**src/rtl/bounded_step_counter.sv**
```systemverilog
`default_nettype none
// ============================================================================
// Module   : bounded_step_counter
// Function : Up/down counter with programmable step, runtime bounds,
//            wrap/saturate policy, and lap (wrap-event) counting.
// Revision : 1.0
// ============================================================================
module bounded_step_counter #(
    parameter int               WIDTH   = 4,
    parameter int               LAPW    = 8,
    parameter logic [WIDTH-1:0] RST_VAL = '0
) (
    input  logic             clk,
    input  logic             rst,
    input  logic             clr,
    input  logic             ld,
    input  logic [WIDTH-1:0] d,
    input  logic             en,
    input  logic             up,
    input  logic             sat_mode,
    input  logic [WIDTH-1:0] step,
    input  logic [WIDTH-1:0] lo,
    input  logic [WIDTH-1:0] hi,
    output logic [WIDTH-1:0] q,
    output logic             tc,
    output logic             wrap,
    output logic             sat,
    output logic [LAPW-1:0]  laps,
    output logic             cfg_err,
    output logic             oor
);

    localparam logic [LAPW-1:0] c_lap_one = {{(LAPW-1){1'b0}}, 1'b1};

    logic [WIDTH-1:0] count_q, count_d;
    logic [LAPW-1:0]  laps_q, laps_d;
    logic             wrap_q, wrap_d;
    logic             sat_q, sat_d;

    logic [WIDTH:0]   w_sum;
    logic [WIDTH:0]   w_diff;
    logic             w_step_ok;
    logic             w_hit_bound;

    // One extra bit on both paths: the carry flags overflow past the counter
    // width, the borrow flags underflow below zero.
    assign w_sum     = {1'b0, count_q} + {1'b0, step};
    assign w_diff    = {1'b0, count_q} - {1'b0, step};
    assign w_step_ok = !cfg_err && (step != '0);

    always_comb begin
        if (up) begin
            w_hit_bound = (w_sum > {1'b0, hi});
        end else begin
            w_hit_bound = w_diff[WIDTH] || (w_diff[WIDTH-1:0] < lo);
        end
    end

    always_comb begin
        count_d = count_q;
        laps_d  = laps_q;
        wrap_d  = 1'b0;
        sat_d   = 1'b0;
        if (clr) begin
            count_d = RST_VAL;
            laps_d  = '0;
        end else if (ld) begin
            count_d = d;
        end else if (en && w_step_ok) begin
            if (!w_hit_bound) begin
                count_d = up ? w_sum[WIDTH-1:0] : w_diff[WIDTH-1:0];
            end else if (sat_mode) begin
                count_d = up ? hi : lo;
                sat_d   = 1'b1;
            end else begin
                // Wrap jumps to the opposite bound; overshoot is discarded.
                count_d = up ? lo : hi;
                wrap_d  = 1'b1;
                if (laps_q != {LAPW{1'b1}}) begin
                    laps_d = laps_q + c_lap_one;
                end
            end
        end
    end

    always_ff @(posedge clk) begin
        if (rst) begin
            count_q <= RST_VAL;
            laps_q  <= '0;
            wrap_q  <= 1'b0;
            sat_q   <= 1'b0;
        end else begin
            count_q <= count_d;
            laps_q  <= laps_d;
            wrap_q  <= wrap_d;
            sat_q   <= sat_d;
        end
    end

    assign q       = count_q;
    assign laps    = laps_q;
    assign wrap    = wrap_q;
    assign sat     = sat_q;
    assign tc      = up ? (count_q == hi) : (count_q == lo);
    assign cfg_err = (lo > hi);
    assign oor     = (count_q < lo) || (count_q > hi);

endmodule
`default_nettype wire

```
**config.mk**
```make
export PLATFORM = ihp-sg13g2
export DESIGN_NAME = bounded_step_counter
export DESIGN_NICKNAME = d
export VERILOG_FILES = /design/src/rtl/bounded_step_counter.sv
export SDC_FILE = /design/constraint.sdc
export NUM_CORES = 1
export LEC_CHECK = 0
export ABC_AREA = 1
export BUFFER_PORTS_ARGS = -buffer_cell sg13g2_buf_2
export CAP_MARGIN = 15
export CORE_MARGIN = 20
export CORE_UTILIZATION = 42
export CTS_BUF_LIST = sg13g2_buf_2 sg13g2_buf_4 sg13g2_buf_8
export CTS_CLUSTER_DIAMETER = 50
export CTS_CLUSTER_SIZE = 7
export DETAILED_ROUTE_END_ITERATION = 10
export PLACE_DENSITY = 0.65
export REMOVE_ABC_BUFFERS = 1
export SLEW_MARGIN = 20
export SYNTH_ARGS = -nofsm -noshare
export SYNTH_HDL_FRONTEND = slang
export SYNTH_SLANG_ARGS = --single-unit
```
**constraint.sdc**
```tcl
create_clock -name clk -period 3.2 [get_ports clk]
set_input_delay 0.32 -clock clk [delete_from_list [all_inputs] [get_ports clk]]
set_output_delay 0.32 -clock clk [all_outputs]
set_load 0.03 [all_outputs]
```
== Word-level counts from Yosys, hierarchy flattened ==
Index checks and enable logic that the tools add are counted.

* Register bits: 14
* Bits in latches: 0
* RAM bits: 0
* Memory bits (read-only): 0
* Input bits: 23
* Output and inout bits: 17
* Logic and storage cells: 40
* Memories: 0

* Add/subtract/negate cells: 3
* Multiply operators: 0
* Div/mod/pow operators: 0
* Order comparisons: 5
* Eq/ne operators: 3
* Shift operators: 0
* Multiplexer cells: 11
* Bitwise logic cells: 4
* Reduce and logical (&&, ||, !) cells: 10

{| class="wikitable"
|+ Operator list
! cell !! count
|-
| $mux W4 || 7
|-
| $add A8 B1 Y8 const B || 1
|-
| $eq A4 B4 Y1 || 2
|-
| $gt A4 B4 Y1 || 2
|-
| $lt A4 B4 Y1 || 2
|-
| $ne A8 B8 Y1 const B || 1
|-
| $add A4 B4 Y5 || 1
|-
| $gt A5 B4 Y1 || 1
|-
| $reduce_and A5 Y1 || 1
|-
| $reduce_or A5 Y1 || 1
|-
| $sub A4 B4 Y5 || 1
|-
| $mux W1 || 4
|-
| $not A1 Y1 || 4
|-
| $reduce_bool A4 Y1 || 1
|-
| $logic_and A1 B1 Y1 || 2
|-
| $logic_or A1 B1 Y1 || 2
|-
| $reduce_bool A2 Y1 || 1
|-
| $reduce_or A2 Y1 || 1
|-
| $logic_not A1 Y1 || 1
|}

== Logic depth before layout (Yosys ltp) ==
* Depth in word-level cells: 7
* Depth in mapped cells: 18
* Depth with buffers taken out: 18

== Worst setup path after synthesis ==
No wires, ideal clock.

* Kind: reg2reg
* Start: register count_q[1] (netlist: q[1])
* End: register laps_q[5] (netlist: laps[5])
* Arrival time: 1.403 ns
* Required time: 3.081 ns
* Path slack: 1.677 ns
* Stages on the path, launching flop included: 16
* Buffers on the path: 0
* Clock period less this slack: 1.523 ns
* Path through: dfrbpq_1 > xnor2_1 > nand2_2 > nand2_2 > nand2_2 > nand3_1 > nand2_2 > nand2_1 > nand2_2 > nand2_2 > nand2_2 > inv_4 > nand2_2 > nor2_2 > nand2_1 > nor2b_1

* Cells in the longest elaborated chain, start to end: 5
* Elaborated cells on any way between the ends: 7

{| class="wikitable"
|+ RTL lines
! what !! line !! RTL
|-
| start: declaration || 35 || <nowiki>logic [WIDTH-1:0] count_q, count_d;</nowiki>
|-
| start signal: assignment || 93 || <nowiki>count_q <= count_d;</nowiki>
|-
| $sub A4 B4 Y5 || 48 || <nowiki>assign w_diff = {1'b0, count_q} - {1'b0, step};</nowiki>
|-
| $lt A4 B4 Y1 || 55 || <nowiki>w_hit_bound = w_diff[WIDTH] || (w_diff[WIDTH-1:0] < lo);</nowiki>
|-
| $logic_or A1 B1 Y1 || 55 ||
|-
| $mux W1 (*) || 52 || <nowiki>if (up) begin</nowiki>
|-
| $reduce_and A5 Y1 (no line) (*) || - ||
|-
| end signal: assignment || 94 || <nowiki>laps_q <= laps_d;</nowiki>
|-
| end: declaration || 36 || <nowiki>logic [LAPW-1:0] laps_q, laps_d;</nowiki>
|}

Mark *: on every way between the ends. The rest lies on a longest branch, timed or not.
A chain may end at the register's enable or synchronous reset.

== Worst setup path after layout ==
* Start: register count_q[1] (netlist: q[1])
* End: register laps_q[4] (netlist: laps[4])

Same word-level chain as after synthesis.

==> reports/results.env <==
FLOORPLAN.TAPCELLS=0
DRT_FIRST_PASS_ITERS=4
POSTCTSRESIZEDCELLS=0
VIASPERCELL=5.48
ROUTE.METAL4.WL_UM=123
POWER_SWITCHING_mW=0.109
POST_SYNTH_NUM_CELL_TYPES=23
FINAL_CORE_UTIL_PCT=53.2
DIE_H_UM=115
ROUTE.ANTENNA.REMAINING_NETS=0
TOP_LAYER='Metal4'
PLACE.GP.CONGESTION=0.500
CP.REQUIRED_NS=3.24
METAL2_LENGTH_UM=3010
ANTENNA_FOUND_INITIAL=0
GLOBAL_ROUTE.OVERFLOW_TOTAL=0
CLK_TRANSITION_REPORTED_PATHS_NS=0.05
CAPTURE_INSTANCE_OF_THE_WORST_REGISTER_TO_REGISTER_PATH='laps[4]$_SDFFE_PP0P_'
PATH_MAX_FANOUT=7
NUM-NETS-FINAL=292
CORE_UM2=5380
REG2REGPATHDEPTH=12
TIMING.CLOCK.SKEW_NS=0.000659
FIN_TNS_SETUP_NS=0
WORST-SETUP-PATH-TYPE='register to register'
SETUP.WORST_PATH.START_CLASS='register'
PERIOD_NEEDED_NS=1.72
DETAILEDROUTE.FIRSTITERATIONVIOLATIONS=57
DP_WORST_SETUP_SLACK_NS=1.39
ROUTED_METAL3_LENGTH_UM=2430
SWITCHING_SHARE_PCT=25.7
FLOORPLAN.DIE_AREA_UM2=13200
POST_SYNTH_MAIN_AREA_CONTRIBUTORS='dfrbpq_1 29%, nand2_1 17%, a21oi_1 6.9%, nor2_1 6.1%, o21ai_1 6.1%'
YS_WARNINGS=1
TOTAL_POWER_mW=0.423
CLOCK_NETWORK_LATENCY_TO_THE_LATER_PIN_OF_THE_WORST_SKEW_PAIR_NS=0.17
FLOORPLAN.ROWS=19
DIE_X_UM=115
GLOBAL_ROUTE_WIRE_LENGTH_BEFORE_REPAIR_UM=9040
TIMING.CRITICAL_PATH.ARRIVAL_NS=1.76
FINALMAXSLEWVIOLATIONS=0
TRITONCTS_NUM_SINKS=14
SYNTHDOMINANTCELLAREASHARE_PCT=29.0
TIMING.HOLD.WORST_PATH_DEPTH=2
NUM_ANTENNA_CELLS=0
MAX-VDD-IR-DROP_mV=3.69
POWER_DENSITY_nW_PER_UM2=148
PINS_OVER_THEIR_FANOUT_LIMIT=0
SYNTH_CELLS=212
IO_PINS=40
LAYOUT-DRIVE-GT1-SHARE_PCT=21.3
AVGSYNTHCELLAREA_UM2=11.2
R2R_SLACK_NS=1.48
HOLD_CLASS='input port to register'
PORT-BUFFER-COUNT=39
RSZ0062_AT_GRT='no'
TOTAL_HALF_PERIMETER_WIRELENGTH_AFTER_LEGALIZATION_AND_DETAILED_PLACEMENT_UM=4680
END_KIND='register'
EFFECTIVE_UTILIZATION_AT_FLOORPLAN_PCT=44.0
CLOCK_POWER_SHARE_PCT=16.5
H-TREE-DEPTH=1
POST-ROUTE-DRC-COUNT=0
SYNTHTOLAYOUTAREAGROWTH_PCT=20.8
DR_TOTAL_VIAS=1462
TIMING.RR.START='q[1]$_SDFFE_PP0P_'
PINT_mW=0.314
POSTCTSSETUPBUFFERS=0
SYNTH_SEQUENTIAL_AREA_RATIO_PCT=29.0
PWR-SHARE-COMB_PCT=25.7
TIMING.HOLD.WS_NS=0.295
HOLD_BUFFERS_POST_CTS=0
ROUTE.DETAILED.WL_PER_INST_UM=20.8
POWER.STATIC_LEAKAGE_nW=164
GLOBALROUTETOTALUTIL_PCT=6.12
YS_FF_LATCH=14
RUN_STATUS='completed'
MAX_FREQ_MHz=580
POST-SYNTH-TOP-AREA-CELL='dfrbpq_1'
MAXCAPVIOLATIONS=0
SYN-CELL-AREA_UM2=2370
CLOCKBUFFERDEPTH=2
SYNTH_TOP_FLOP_CELL='dfrbpq_1'
SLEW_HEADROOM_PCT=88.5
WORST_SLACK_NS=1.48
MAX_SLEW.WORST_PIN.SLEW_NS=0.287
CTS_TREE='done'
SEQ_POWER_SHARE_PCT=57.8
GRT_START_MAX_NET_PINS=9
DETAILED_ROUTE_WL_UM=5570
NUMBER_OF_GLOBAL_ROUTE_VIAS_BEFORE_REPAIR=1491
FILLER_CELL_COUNT=345
CTS_INSERTED_BUFFERS=3
HOLD_VIOL_FINAL=0
PERIOD_SHARE_PCT=53.9
TIMING.FINAL.SETUP_VIOLATIONS=0
CTS.ROOT.BUFFER_CELL='buf_4'
HOLD_PATH_STARTPOINT='sat_mode'
ENDPOINT_OF_THE_WORST_HOLD_TIMING_PATH='wrap$_SDFF_PP0_'
## final cells by class
type / count / area, um2 / area share [%]
timing repair buffer: 39 / 354 / 12.4
multi-input combinational: 170 / 1520 / 53.2
clock buffer: 3 / 43.5 / 1.52
inverter: 27 / 154 / 5.39
sequential: 14 / 686 / 24.0
tie: 14 / 102 / 3.55
## critical path, cell delays in order (launching register included)
cell and delay, ns:
dfrbpq_1 0.28, xnor2_1 0.28, xor2_1 0.21, a21oi_1 0.10
a21oi_1 0.09, nand2_1 0.05, nand2_1 0.06, nand2_2 0.11
inv_4 0.05, nand2_2 0.12, inv_2 0.09, a21oi_2 0.07
nor3_1 0.09
## layout by cell type, fill, tap and decap left out, types with 2 or more instances in the layout
| cell | netlist | layout |
|---|---|---|
| a22oi_1 | 7 | 7 |
| xor2_1 | 6 | 6 |
| nand2_1 | 54 | 54 |
| nand2b_1 | 4 | 4 |
| nor3_1 | 5 | 5 |
| xnor2_1 | 4 | 4 |
| inv_1 | 25 | 25 |
| nor2b_1 | 6 | 6 |
| a21o_1 | 2 | 2 |
| nor2_1 | 20 | 20 |
| tiehi | 1 | 14 |
| buf_4 | 0 | 3 |
| a21oi_1 | 18 | 18 |
| nand2_2 | 8 | 8 |
| dfrbpq_1 | 14 | 14 |
| o21ai_1 | 16 | 16 |
| buf_2 | 0 | 39 |
| nand4_1 | 3 | 3 |
| nand3_1 | 11 | 11 |
| nor2_2 | 3 | 3 |
## through the flow
stage	cells	cell area, um2
2_1_floorplan	225	2460
3_3_place_gp	264	2820
3_5_place_dp	264	2820
4_1_cts	267	2860
5_1_grt	267	2860
6_report	267	2860
## kinds of logic after synthesis
family | share of synthesized area [%]
xor+xnor | 6.13
other cells | 0.307
compound gates | 17.9
buf+inv | 6.51
flops | 29.0
simple gates | 40.2
## power by group through the flow
stage	logic [mW]	registers, mW	clock network [mW]
floorplan	0.0705	0.250	0
global placement	0.108	0.248	0
detailed placement	0.107	0.248	0
CTS	0.108	0.244	0.0747
global route	0.122	0.245	0.0786
finish	0.109	0.245	0.0699
## worst max path at each step
stage	from	to	slack [ns]	cells past startpoint
floorplan	q[1]$_SDFFE_PP0P_	laps[5]$_SDFFE_PP0P_	1.68	15
global route	q[1]$_SDFFE_PP0P_	laps[4]$_SDFFE_PP0P_	1.28	12
CTS	q[1]$_SDFFE_PP0P_	laps[4]$_SDFFE_PP0P_	1.48	12
global placement	step[1]	laps[4]$_SDFFE_PP0P_	1.38	13
finish	q[1]$_SDFFE_PP0P_	laps[4]$_SDFFE_PP0P_	1.48	12
detailed placement	step[1]	laps[4]$_SDFFE_PP0P_	1.39	13
## synth_stat cells (5+ instances only)
master     n
a21oi_1   18
a22oi_1    7
dfrbpq_1  14
inv_1     25
nand2_1   54
nand2_2    8
nand3_1   11
nor2_1    20
nor2b_1    6
nor3_1     5
o21ai_1   16
xor2_1     6
## flip-flops by register name, summed over array words and instances, names as in the netlist
register	flops
laps	8
q	4
sat	1
wrap	1
## metal layers
metal	global-route usage (%)	vias to the layer above
Metal1	-	797
Metal2	16.4	639
Metal3	9.02	26
Metal4	0	0
Metal5	0	-
Note: power is estimated with default switching activity, not from simulation.
